## src/rtl/fifo_btn_ctrl.sv

```systemverilog
// fifo_btn_ctrl: push/pop button front end for the 8-bit FIFO.
// Each raw button is synchronised, debounced by a small FSM and turned into
// one registered strobe per debounced press. The strobe is gated against the
// FIFO occupancy, and a rejected request becomes an error pulse instead.
module fifo_btn_ctrl #(
    parameter int DEBOUNCE_CYCLES = 4,
    parameter int CNT_W           = 20,
    parameter int DEPTH           = 16,
    parameter int COUNT_W         = 5
) (
    input  logic               clk,
    input  logic               rst,
    input  logic               btn_in,
    input  logic               btn_out,
    input  logic [7:0]         sw_data,
    input  logic [COUNT_W-1:0] count,
    output logic               en_in,
    output logic               en_out,
    output logic [7:0]         din,
    output logic               ovf_err,
    output logic               udf_err
);

    // Debounce FSM encoding, shared by both channels
    localparam logic [2:0] S_IDLE    = 3'd0;
    localparam logic [2:0] S_PRESS   = 3'd1;
    localparam logic [2:0] S_FIRE    = 3'd2;
    localparam logic [2:0] S_HELD    = 3'd3;
    localparam logic [2:0] S_RELEASE = 3'd4;

    localparam logic [CNT_W-1:0]   CNT_ZERO = '0;
    localparam logic [CNT_W-1:0]   CNT_ONE  = CNT_W'(1);
    localparam logic [CNT_W-1:0]   CNT_LAST = CNT_W'(DEBOUNCE_CYCLES - 1);
    localparam logic [COUNT_W-1:0] DEPTH_C  = COUNT_W'(DEPTH);
    localparam logic [COUNT_W-1:0] EMPTY_C  = '0;

    // Synchroniser flops for the two raw buttons
    logic r_inSync1;
    logic r_inSync2;
    logic r_outSync1;
    logic r_outSync2;

    // Push channel debounce state
    logic [2:0]       r_inState;
    logic [CNT_W-1:0] r_inCnt;
    logic [2:0]       w_inStateNext;
    logic [CNT_W-1:0] w_inCntNext;

    // Pop channel debounce state
    logic [2:0]       r_outState;
    logic [CNT_W-1:0] r_outCnt;
    logic [2:0]       w_outStateNext;
    logic [CNT_W-1:0] w_outCntNext;

    // Registered outputs
    logic       r_enIn;
    logic       r_enOut;
    logic [7:0] r_din;
    logic       r_ovfErr;
    logic       r_udfErr;

    // FIFO occupancy gates, both evaluated on the same count value
    logic w_inRoom;
    logic w_outAvail;

    assign w_inRoom   = (count < DEPTH_C);
    assign w_outAvail = (count != EMPTY_C);

    assign en_in   = r_enIn;
    assign en_out  = r_enOut;
    assign din     = r_din;
    assign ovf_err = r_ovfErr;
    assign udf_err = r_udfErr;

    // Two-flop synchronisers bring the asynchronous buttons into the clock domain
    always_ff @(posedge clk or posedge rst) begin
        if (rst) begin
            r_inSync1  <= 1'b0;
            r_inSync2  <= 1'b0;
            r_outSync1 <= 1'b0;
            r_outSync2 <= 1'b0;
        end else begin
            r_inSync1  <= btn_in;
            r_inSync2  <= r_inSync1;
            r_outSync1 <= btn_out;
            r_outSync2 <= r_outSync1;
        end
    end

    // Push channel next state: a level must hold DEBOUNCE_CYCLES cycles to count
    always_comb begin
        w_inStateNext = r_inState;
        w_inCntNext   = r_inCnt;
        case (r_inState)
            S_IDLE: begin
                if (r_inSync2) begin
                    w_inStateNext = S_PRESS;
                    w_inCntNext   = CNT_ZERO;
                end
            end
            S_PRESS: begin
                if (!r_inSync2) begin
                    w_inStateNext = S_IDLE;
                end else if (r_inCnt == CNT_LAST) begin
                    w_inStateNext = S_FIRE;
                end else begin
                    w_inCntNext = r_inCnt + CNT_ONE;
                end
            end
            S_FIRE: begin
                w_inStateNext = S_HELD;
            end
            S_HELD: begin
                if (!r_inSync2) begin
                    w_inStateNext = S_RELEASE;
                    w_inCntNext   = CNT_ZERO;
                end
            end
            S_RELEASE: begin
                if (r_inSync2) begin
                    w_inStateNext = S_HELD;
                end else if (r_inCnt == CNT_LAST) begin
                    w_inStateNext = S_IDLE;
                end else begin
                    w_inCntNext = r_inCnt + CNT_ONE;
                end
            end
            default: begin
                w_inStateNext = S_IDLE;
                w_inCntNext   = CNT_ZERO;
            end
        endcase
    end

    // Pop channel next state, identical to the push channel but independent
    always_comb begin
        w_outStateNext = r_outState;
        w_outCntNext   = r_outCnt;
        case (r_outState)
            S_IDLE: begin
                if (r_outSync2) begin
                    w_outStateNext = S_PRESS;
                    w_outCntNext   = CNT_ZERO;
                end
            end
            S_PRESS: begin
                if (!r_outSync2) begin
                    w_outStateNext = S_IDLE;
                end else if (r_outCnt == CNT_LAST) begin
                    w_outStateNext = S_FIRE;
                end else begin
                    w_outCntNext = r_outCnt + CNT_ONE;
                end
            end
            S_FIRE: begin
                w_outStateNext = S_HELD;
            end
            S_HELD: begin
                if (!r_outSync2) begin
                    w_outStateNext = S_RELEASE;
                    w_outCntNext   = CNT_ZERO;
                end
            end
            S_RELEASE: begin
                if (r_outSync2) begin
                    w_outStateNext = S_HELD;
                end else if (r_outCnt == CNT_LAST) begin
                    w_outStateNext = S_IDLE;
                end else begin
                    w_outCntNext = r_outCnt + CNT_ONE;
                end
            end
            default: begin
                w_outStateNext = S_IDLE;
                w_outCntNext   = CNT_ZERO;
            end
        endcase
    end

    // State and counter registers for both debounce FSMs
    always_ff @(posedge clk or posedge rst) begin
        if (rst) begin
            r_inState  <= S_IDLE;
            r_inCnt    <= CNT_ZERO;
            r_outState <= S_IDLE;
            r_outCnt   <= CNT_ZERO;
        end else begin
            r_inState  <= w_inStateNext;
            r_inCnt    <= w_inCntNext;
            r_outState <= w_outStateNext;
            r_outCnt   <= w_outCntNext;
        end
    end

    // Push strobe or overflow pulse, one cycle after the FSM enters FIRE; din holds otherwise
    always_ff @(posedge clk or posedge rst) begin
        if (rst) begin
            r_enIn   <= 1'b0;
            r_ovfErr <= 1'b0;
            r_din    <= 8'd0;
        end else begin
            r_enIn   <= 1'b0;
            r_ovfErr <= 1'b0;
            if (r_inState == S_FIRE) begin
                if (w_inRoom) begin
                    r_enIn <= 1'b1;
                    r_din  <= sw_data;
                end else begin
                    r_ovfErr <= 1'b1;
                end
            end
        end
    end

    // Pop strobe or underflow pulse, one cycle after the FSM enters FIRE
    always_ff @(posedge clk or posedge rst) begin
        if (rst) begin
            r_enOut  <= 1'b0;
            r_udfErr <= 1'b0;
        end else begin
            r_enOut  <= 1'b0;
            r_udfErr <= 1'b0;
            if (r_outState == S_FIRE) begin
                if (w_outAvail) begin
                    r_enOut <= 1'b1;
                end else begin
                    r_udfErr <= 1'b1;
                end
            end
        end
    end

endmodule

```

## config.mk

```make
export PLATFORM = ihp-sg13g2
export DESIGN_NAME = fifo_btn_ctrl
export DESIGN_NICKNAME = d
export VERILOG_FILES = /design/src/rtl/fifo_btn_ctrl.sv
export SDC_FILE = /design/constraint.sdc
export NUM_CORES = 1
export LEC_CHECK = 0
export ABC_AREA = 1
export BUFFER_PORTS_ARGS = -buffer_cell sg13g2_buf_2
export CORE_ASPECT_RATIO = 0.7
export CORE_MARGIN = 20
export CORE_UTILIZATION = 25
export CTS_CLUSTER_SIZE = 4
export DETAILED_ROUTE_END_ITERATION = 8
export GPL_TIMING_DRIVEN = 0
export PLACE_DENSITY = 0.43
export RECOVER_POWER = 100
export SYNTH_ARGS = -nofsm -noshare
export SYNTH_HDL_FRONTEND = slang
export SYNTH_SLANG_ARGS = --single-unit
```

## constraint.sdc

```tcl
create_clock -name clk -period 2.95 [get_ports clk]
set_input_delay 0.4425 -clock clk [delete_from_list [all_inputs] [get_ports clk]]
set_output_delay 0.4425 -clock clk [all_outputs]
set_load 0.01 [all_outputs]
```

==> metrics.md, run 1 <==
| Metric | Value |
|---|---|
| Worst path required time | 3.11 ns |
| Crit path largest cell delay | 0.41 ns |
| Final Hold Fails | 0 |
| Crit path buf inv count | 4 |
| Antenna violations before repair | 0 |
| Setup CP Type | reg -> reg |
| Synthesized instance count | 354 |
| Compound-Gate Fraction of Synth Area | around 7.7% |
| Crit path from | r_outState[2] |
| PD cells | 467 mW/mm^2 |
| CP cell instances | inv_4 > nand3_1 > nand2_2 > o21ai_1 > nand3_1 > nor2_1 > dlygate4sd3_1 > buf_1 > nand2_1 > buf_1 > nor2b_1 > nor2_1 > nor3_1 |
| GRT Total Usage | roughly 3.9% |
| F_max | 0.493 GHz |
| Largest family of logic cells by synthesized area | simple AND/OR/NAND/NOR gates |
| Vias in the first global route | 2,688 |
| Num rows | 32 |
| Register area share after synthesis | 54.8% |
| N_diodes | 0 |
| R2R Path Start | r_outState[2] |
| Unrepaired setup endpoints after global routing | no |
| Die area | 0.0359 sq mm |
| Number of tapcells | 0 |
| Die Wd | 218 um |
| Worst-Margin Slew | 0.316 ns |
| Largest net degree at the start of global routing | 17 |
| Family with the most delay on the worst path | simple AND/OR/NAND/NOR gates |
| Hold buffers post-CTS | 0 |
| Clk_skew | 0.00854 ns |
| Max-Cap Viols | 0 |
| H-Tree Depth | 4 |
| Pre-antenna DRT Iters | 4 |
| # clock sinks | 62 |
| Resize count post-CTS | 0 |
| First-pass GRT wire length | between 15 and 20 mm |
| Area delta synth->final | 19.1% |
| TNS Setup | 0 ns |
| Worst min-delay path category | reg -> reg |
| Synthesized cell area | 0.00554 sq mm |
| Ports | 29 |
| HP Start | r_outSync1 |
| Storage cell area | just over 0.003 sq mm |
| IO Port Bufs | 28 |
| Simple-gate share of the synthesized area | approximately 30% |
| Final Max Slew Viols | 0 |
| Leak | 960 nW |
| Count of unique library cells instantiated by Yosys | 24 |
| Area share of xor/xnor cells in the synthesized design | 0% |
| Synth Register Bits | 62 |
| DRC errors left | 0 |
| Failing checks | max-fanout violations |
| Final wirelength | 9.73 mm |
| Outcome | finished, violations left |
| Initial Utilization | 25.8% |
| Count of final setup violators | 0 |
| TritonCTS clock tree | built |
| Worst Setup End Kind | flip-flop |
| Global placement routability congestion | 0.493 |
| Slowest cell on crit path | dlygate4sd3_1 |
| Multi-input gate area | 0.00219 sq mm |
| CTS Buf Count | 17 |
| Clock transition at path regs | roughly 0.030 ns |
| # fillers | 1,450 |
| Data arrival time of the critical path | 2.19 ns |
| Initial DRC Count | between 90 and 100 |
| Via/cell ratio | between 5 and 6 |
| Nets | 436 |
| Hold slack | between 0.15 and 0.2 ns |
| Slew headroom | 87.4% |
| Setup Fix Bufs, Post-CTS | 0 |
| Worst skew pair latency | 0.29 ns |
| Min Tclk post-route | 2.03 ns |
| Max-fanout violation count | 1 |
| DR WL/cell | 23.2 um |
| Avg Inst Size Synth | 15.7 sq um |
| Vias post-DR | between 2,000 and 2,500 |
| Fin crit share | 68.8% |
| Worst IR Drop VDD | slightly below 4 mV |
| Utilization after layout | 30.8% |
| Post-DP HPWL | 7.37 mm |
| Die Y | 165 um |
| Post-synthesis mux area share | 2.62% |
| Type of origin of the critical path | flip-flop |
| R2R setup slack | 0.92 ns |
| Crit path max fanout | 8 |
| Syn Nets | 371 |
| Fraction of layout cells with a size suffix above 1 | 9.79% |
| YS warnings | 1 |
| GRT Residual Overflow | 0 |
| Largest buffer count on any clock path | 2 |
| CORE AREA | ~0.021 sq mm |
| Antenna Nets Post-Route | 0 |
| Root buf cell | buf_8 |
-- worst register-to-register path, stage delays in order, from the launching register on --
cell	delay [ns]
dfrbpq_1	0.23
inv_4	0.04
nand3_1	0.08
nand2_2	0.07
o21ai_1	0.06
nand3_1	0.13
nor2_1	0.10
dlygate4sd3_1	0.41
buf_1	0.18
nand2_1	0.16
buf_1	0.18
nor2b_1	0.13
nor2_1	0.06
nor3_1	0.08
-- metal layers --
layer,vias up,track usage [%],wire [um]
Metal2,1124,8.69,4600
Metal3,13,7.21,5060
Metal1,1346,-,-
Metal5,-,0,0
Metal4,0,0,70
-- path summary, 6_finish.rpt --
path / to / cells after the start
min reg2reg: r_outSync2 / 0
max reg2reg: r_outCnt[10] / 13
min in group asynchronous: r_outCnt[18] / 4
min: r_outSync2 / 0
max: r_outCnt[10] / 13
max in group asynchronous: r_inCnt[5] / 5
-- power breakdown --
group,switching [mW],internal (mW)
Clock,0.304,0.811
Sequential,0.0613,1.33
Combinational,0.362,0.220
Total,0.728,2.36
-- metrics by stage --
| stage | power, mW | setup slack (ns) | cell area [sq um] | std cells |
|---|---|---|---|---|
| floorplan | 1.81 | 1.21 | 5540 | 354 |
| global placement | 2.00 | 0.628 | 5800 | 382 |
| detailed placement | 2.03 | 1.28 | 5930 | 400 |
| CTS | 3.17 | 1.25 | 6690 | 419 |
| global route | 3.25 | 0.665 | 6610 | 419 |
| finish | 3.09 | 0.922 | 6610 | 419 |
-- cells in the final DEF, fill, tap and decap left out --
cell type,Yosys,final
dfrbpq_1,62,62
nor2_1,53,60
nand2_1,42,44
inv_1,38,42
buf_1,2,32
nor3_1,27,29
a21oi_1,29,29
o21ai_1,18,18
nand3_1,16,16
buf_16,0,16
buf_2,0,16
nor2b_1,9,10
nand2b_1,8,8
mux2_1,8,8
nand4_1,6,6
and3_1,4,4
nand2_2,6,4
nor4_1,4,4
and2_1,3,3
or2_1,2,2
inv_4,1,1
dlygate4sd3_1,0,1
nor3_2,3,1
nor2_2,8,1
nor2b_2,2,1
buf_8,1,1
-- cells in the mapped netlist, drive strengths merged --
cell / count / area share, %
a21oi: 29 / 4.7
and2: 3 / 0.49
and3: 4 / 0.92
buf: 3 / 0.69
dfrbpq: 62 / 55
inv: 41 / 4.2
mux2: 8 / 2.6
nand2: 48 / 6.7
nand2b: 8 / 1.3
nand3: 16 / 2.6
nand4: 6 / 1.2
nor2: 61 / 8.5
nor2b: 11 / 1.9
nor3: 30 / 5.3
nor4: 4 / 0.79
o21ai: 18 / 2.9
or2: 2 / 0.33
-- layout make-up --
cell class                      instances  share of cell area (%)
Buffer                                  3                   0.467
Clock buffer                           17                    11.3
Clock inverter                          2                   0.165
Inverter                               41                    3.46
Multi-Input combinational cell        248                    33.1
Sequential cell                        62                    46.0
Timing Repair Buffer                   46                    5.49
-- state kept, by name, indices dropped and copies added (netlist names) --
register    count
r_outSync1      1
din             8
ovf_err         1
r_outSync2      1
r_inCnt        20
r_outCnt       20
r_inState       3
udf_err         1
en_in           1
r_inSync1       1
r_inSync2       1
r_outState      3
en_out          1
-- cell families after synthesis --
kind of cell / after synthesis
buffers and inverters: 44
muxes: 8
and+or+nand+nor: 193
DFF: 62
AOI/OAI and AO/OA: 47
No activity file was read; power rests on OpenSTA's default activity.
==> run 2: changes to the inputs <==
- ABC_AREA: 1 -> 0
- clock period: 2.95 -> 2.1 ns (I/O delays scaled with it)
==> run 2 against run 1 <==
The flow still finishes with violations (max-fanout violations). Sequential share of layout area down 2.5 points. Critical path depth down 3. Synthesized cell count down 4.8%. Critical path type unchanged. Largest cell class unchanged.
==> metrics.md, run 2 <==
| Metric | Value |
|---|---|
| Outcome | finished, violations left |
| Failing checks | max-fanout violations |
| Max-fanout violation count | 1 (unchanged) |
| Metal3 wire length | 5.96 mm (+18%) |
| Worst hold stages | 1 (+1) |
| Worst path required time | 2.27 ns (-0.84 ns) |
| GRT Total Usage | 4.05% (+0.11 points) |
| Leak | 1020 nW (+6.0%) |
| DR WL/cell | 26.1 um (+13%) |
| Data arrival time of the critical path | 2.04 ns (-0.15 ns) |
| Metal3 usage | 7.90% (+0.69 points) |
| PD cells | 618 mW/mm^2 (+32%) |
| CORE AREA | 0.0227 sq mm (+5.6%) |
| Count of unique library cells instantiated by Yosys | 31 (+29%) |
| Yosys top cell area share | 52.1% (-2.7 points) |
| Root buf cell | buf_8 |
| TNS Setup | 0 ns (unchanged) |
| Worst min-delay path category | in -> reg |
| Dominant cells by area after synthesis | dfrbpq_1 (52%), o21ai_1 (5.1%), or3_1 (4.4%) |
| Ports | 29 (unchanged) |
| Die Y | 168 um (+1.9%) |
| Register area share after synthesis | 52.1% (-2.7 points) |
| Dominant cell type by area after synthesis | dfrbpq_1 |
| Initial Utilization | 25.7% (-0.13 points) |
| Worst-Margin Slew | 0.410 ns (+0.0939 ns) |
| R2R setup slack | 0.22 ns (-0.70 ns) |
| Worst reg2reg path depth | 10 (-3) |
| Vias post-DR | 2,600 (+4.7%) |
| # clock sinks | 62 (unchanged) |
| Fraction of layout cells with a size suffix above 1 | 9.51% (-0.27 points) |
| GR Util Metal2 | 8.27% (-0.42 points) |
| Final Hold Fails | 0 (unchanged) |
| TritonCTS clock tree | built |
| Setup CP Type | reg -> reg |
| GRT Residual Overflow | 0 (unchanged) |
| Fin crit share | 89.4% (+21 points) |
| DRT Metal2 WL | 4.73 mm (+2.9%) |
| Initial DRC Count | 93 (unchanged) |
| First-pass GRT wire length | 17.2 mm (+6.6%) |
| Clock transition at path regs | 0.03 ns (about the same) |
| Synth Register Bits | 62 (unchanged) |
| H-Tree Depth | 4 (unchanged) |
| Dominant synthesized flop cell | dfrbpq_1 |
| DRC errors left | 0 (unchanged) |
| Min Tclk post-route | 1.88 ns (-0.151 ns) |
| Area delta synth->final | 19.8% |
| Number of tapcells | 0 (unchanged) |
| Largest buffer count on any clock path | 2 (unchanged) |
| Worst Setup End Kind | flip-flop |
| Slew headroom | 83.7% (-3.7 points) |
| Hold buffers post-CTS | 0 (unchanged) |
| Cell with the most instances after synthesis | dfrbpq_1 |
| Largest net degree at the start of global routing | 17 (unchanged) |
| Crit path max fanout | 8 (unchanged) |
| Hold slack | 0.112 ns (-0.0803 ns) |
| Synthesized instance count | 337 (-4.8%) |
| Worst IR Drop VDD | 9.46 mV (+140%) |
| F_max | 0.533 GHz (+8.1%) |
| Clk_skew | 0.0144 ns (+0.00589 ns) |
| Die Wd | 222 um (+2.1%) |
| Grt peak-use layer | Metal2 |
| Metal4 WL post-DR | 23 um (-67%) |
| Global placement routability congestion | 0.460 (-6.7%) |
| Via/cell ratio | 6.34 (+7.0%) |
| Commonest non-fill, non-tap cells in the layout | dfrbpq_1 (62), buf_1 (49), o21ai_1 (33) |
| Final Max Slew Viols | 0 (unchanged) |
| Final Power | 4.32 mW (+40%) |
| Pre-antenna DRT Iters | 4 (unchanged) |
| Unrepaired setup endpoints after global routing | no |
| Vias in the first global route | 2,694 (+0.22%) |
| Final wirelength | 10.7 mm (+10%) |
| Antenna Nets Post-Route | 0 (unchanged) |
| Most common cell after layout, fill and taps aside | dfrbpq_1 |
| CTS Buf Count | 17 (unchanged) |
| Synthesized cell area | 0.00583 sq mm (+5.1%) |
| Syn Nets | 354 (-4.6%) |
| IO Port Bufs | 28 (unchanged) |
| Num rows | 33 (+3.1%) |
| Max-Cap Viols | 0 (unchanged) |
| N_diodes | 0 (unchanged) |
| Post-Layout Cell Count | 410 (-2.1%) |
| Count of final setup violators | 0 (unchanged) |
| Type of origin of the critical path | flip-flop |
| Worst skew pair latency | 0.30 ns (about the same) |
| Metal4 usage | 0% (unchanged) |
| Placed insts | 390 (-2.5%) |
| Die area | 0.0373 sq mm (+4.0%) |
| Post-DP HPWL | 7.99 mm (+8.5%) |
| Antenna violations before repair | 0 (unchanged) |
| Nets | 427 (-2.1%) |
| YS warnings | 1 (unchanged) |
| Post-synth top cells | dfrbpq_1 (62), o21ai_1 (33), nor2_1 (28) |
| Avg Inst Size Synth | 17.3 sq um (+10%) |
==> run 2: logic make-up (layout without fill, tap and decap cells) <==
family | Yosys count | in the layout | synth area share [%]
AOI/OAI and AO/OA | 66 | 66 | 10.6
xor gates and xnor gates | 17 | 17 | 4.23
buffers and inverters | 30 | 103 | 4.45
DFF | 62 | 62 | 52.1
muxes | 9 | 9 | 2.80
and+or+nand+nor | 153 | 153 | 25.7
==> run 2: repair_timing <==
action,4_1_cts,5_1_grt
gates resized for setup,0,1
setup endpoints to repair,0,17
setup buffers,0,1
==> run 2: through the flow <==
stage	worst slack [ns]	utilization, %	instance area [sq um]
floorplan	0.490	-	5830
global placement	-0.137	26.8	6080
detailed placement	0.168	27.6	6260
CTS	0.137	31.0	7020
global route	0.0337	30.8	6980
finish	0.223	30.8	6980
==> run 2: worst max-delay path: stages (launching register included) <==
cell	delay [ns]
dfrbpq_1	0.23
or4_1	0.22
or4_1	0.23
o21ai_1	0.09
and3_1	0.14
buf_4	0.10
buf_1	0.20
buf_1	0.16
buf_1	0.19
or3_1	0.14
a21oi_1	0.06
==> run 2: power breakdown <==
group | internal, mW | switching [mW] | total [mW]
registers | 1.84 | 0.0824 | 1.92
logic | 0.331 | 0.485 | 0.815
clock network | 1.14 | 0.439 | 1.58
total | 3.31 | 1.01 | 4.32
==> run 2: area by class of cell <==
cell class | instances | area [sq um]
fill | 1514 | 15700
sequential | 62 | 3040
multi-input combinational | 245 | 2530
clock buffer | 17 | 749
timing repair buffer | 54 | 423
buffer | 16 | 158
inverter | 14 | 76.2
clock inverter | 2 | 10.9
==> run 2: path summary, 6_finish.rpt <==
check / from / end
max: r_outCnt[6] / r_outCnt[3]
min: btn_out / r_outSync1
max reg2reg: r_outCnt[6] / r_outCnt[3]
min reg2reg: r_inSync1 / r_inSync2
max in group asynchronous: rst / r_outCnt[15]
min in group asynchronous: rst / en_in
==> run 2: per-layer routing <==
layer	part of all wire, %	vias up
Metal1	-	1387
Metal2	44	1200
Metal3	56	11
Metal4	0.21	2
Metal5	0.019	-
==> run 3: changes to the inputs <==
- CORE_MARGIN: 20 -> 22
==> run 3 against run 2 <==
The run still ends with max-fanout violations unresolved. Sequential cell count did not move. Non-clock buffer count unchanged. Worst setup slack improved by 0.0032 ns. Clock power barely moved. Routed wire length grew 3.4%. Clock-buffer cell count unchanged. Critical path type unchanged. Largest power group unchanged. Highest routed layer is now Metal4.
==> metrics.md, run 3 (synthesized netlist as in run 2, its figures left out) <==
| Metric | Value |
|---|---|
| Outcome | finished, violations left |
| Failing checks | max-fanout violations |
| Unrepaired setup endpoints after global routing | no |
| Clk_skew | 0.00374 ns (-0.0107 ns) |
| Num rows | 33 (unchanged) |
| CTS Buf Count | 17 (unchanged) |
| Initial DRC Count | 87 (-6.5%) |
| Number of tapcells | 0 (unchanged) |
| Crit path largest cell delay | 0.23 ns (about the same) |
| Worst IR Drop VDD | 11.0 mV (+17%) |
| Setup WS pre-CTS | 0.172 ns (+0.00463 ns) |
| N_diodes | 0 (unchanged) |
| Ports | 29 (unchanged) |
| GRT Total Usage | 4.12% (+0.069 points) |
| Die Wd | 226 um (+1.8%) |
| Worst min-delay path category | in -> reg |
| Fin crit share | 89.2% (-0.15 points) |
| Worst-Margin Slew | 0.334 ns (-0.0758 ns) |
| Largest buffer count on any clock path | 2 (unchanged) |
| Nets | 427 (unchanged) |
| Fin worst setup slack | 0.227 ns (+0.00325 ns) |
| CP cell instances | nor4_1 > nand3_1 > buf_4 > o21ai_1 > and3_1 > buf_4 > buf_1 > buf_1 > buf_1 > or3_1 > a21oi_1 |
| # clock sinks | 62 (unchanged) |
| Commonest non-fill, non-tap cells in the layout | dfrbpq_1 (62), buf_1 (50), o21ai_1 (33) |
| Initial Utilization | 25.6% (-0.068 points) |
| Worst skew pair latency | 0.29 ns (about the same) |
| F_max | 0.534 GHz (+0.17%) |
| Count of final setup violators | 0 (unchanged) |
| TNS Setup | 0 ns (unchanged) |
| Global placement routability congestion | 0.486 (+5.6%) |
| Max-fanout violation count | 1 (unchanged) |
| Final Hold Fails | 0 (unchanged) |
| Post-DP HPWL | 8.37 mm (+4.7%) |
| Die Y | 172 um (+2.4%) |
| Worst path required time | 2.26 ns (about the same) |
| Via/cell ratio | 6.51 (+2.7%) |
| Utilization after layout | 30.7% (-0.073 points) |
| Vias post-DR | 2,671 (+2.7%) |
| # fillers | 1,499 (-0.99%) |
| Largest net degree at the start of global routing | 17 (unchanged) |
| IO Port Bufs | 28 (unchanged) |
| Crit path max fanout | 8 (unchanged) |
| Pre-antenna DRT Iters | 4 (unchanged) |
| Final Max Slew Viols | 0 (unchanged) |
| First-pass GRT wire length | 17.9 mm (+3.9%) |
| Post-Layout Cell Count | 410 (unchanged) |
| Worst reg2reg path depth | 11 (+1) |
| Antenna violations before repair | 0 (unchanged) |
| Final wirelength | 11.1 mm (+3.4%) |
| Clock transition at path regs | 0.03 ns (about the same) |
| Type of origin of the critical path | flip-flop |
| Area delta synth->final | 19.8% (about the same) |
| Vias in the first global route | 2,829 (+5.0%) |
| Fin area | 0.00698 sq mm (about the same) |
| Worst Setup End Kind | flip-flop |
| TritonCTS clock tree | built |
| CORE AREA | 0.0228 sq mm (+0.26%) |
| Final Power | 4.33 mW (+0.42%) |
| Max-Cap Viols | 0 (unchanged) |
| PD cells | 621 mW/mm^2 (+0.39%) |
| Die area | 0.0389 sq mm (+4.2%) |
| GRT Residual Overflow | 0 (unchanged) |
| DRC errors left | 0 (unchanged) |
| Root buf cell | buf_8 |
| Setup CP Type | reg -> reg |
| Slowest cell on crit path | nor4_1 |
| Crit-path most repeated cell | buf_1 |
| Hold slack | 0.111 ns (-0.00145 ns) |
| Placed insts | 390 (unchanged) |
| Data arrival time of the critical path | 2.04 ns (about the same) |
| Antenna Nets Post-Route | 0 (unchanged) |
| Fraction of layout cells with a size suffix above 1 | 9.27% (-0.24 points) |
| H-Tree Depth | 4 (unchanged) |
| Worst hold stages | 1 (unchanged) |
| Slew headroom | 86.7% (+3.0 points) |
| DR WL/cell | 27.0 um (+3.4%) |
| DP Area | 0.00626 sq mm (unchanged) |
| Leak | 1020 nW (+0.67%) |
| Hold buffers post-CTS | 0 (unchanged) |
| Min Tclk post-route | 1.87 ns (-0.00325 ns) |
| Most common cell after layout, fill and taps aside | dfrbpq_1 |
-- run 3: worst max-delay path, delay by kind of cell, from the launching register on --
family,cells,cell delay [ns]
compound gates,2,0.14
buf+inv,5,0.73
flops,1,0.22
simple gates,4,0.66
-- run 3: worst paths after layout --
path,slack (ns),end,startpoint
min,0.11,r_inSync1,btn_in
min in group asynchronous,0.43,r_inCnt[17],rst
min reg2reg,0.19,r_outSync2,r_outSync1
max,0.23,r_outCnt[7],r_outCnt[2]
max in group asynchronous,1.13,ovf_err,rst
max reg2reg,0.23,r_outCnt[7],r_outCnt[2]
-- run 3: where the power goes --
group	internal (mW)	total, mW	switching (mW)
combinational	0.345	0.836	0.491
sequential	1.84	1.92	0.0842
clock	1.14	1.58	0.435
total	3.32	4.33	1.01
-- run 3: area by class of cell --
type	count	area, sq um	area share, %
Sequential cell	62	3040	43.5
Multi-Input combinational cell	245	2520	36.1
Clock buffer	17	749	10.7
Timing Repair Buffer	54	423	6.05
Buffer	16	167	2.39
Inverter	14	76.2	1.09
Clock inverter	2	10.9	0.156
-- run 3: what timing repair did --
item,4_1_cts,5_1_grt
hold endpoints to repair,0,0
gates resized for setup,0,0
setup buffers,0,1
endpoints found under the setup margin,0,13
-- run 3: routing by layer --
| metal | GRT usage (%) | wire length [um] | vias to the layer above |
|---|---|---|---|
| Metal4 | 0 | 81 | 0 |
| Metal2 | 8.58 | 5040 | 1250 |
| Metal3 | 7.91 | 5960 | 27 |
| Metal5 | 0 | 0 | - |
| Metal1 | - | - | 1394 |
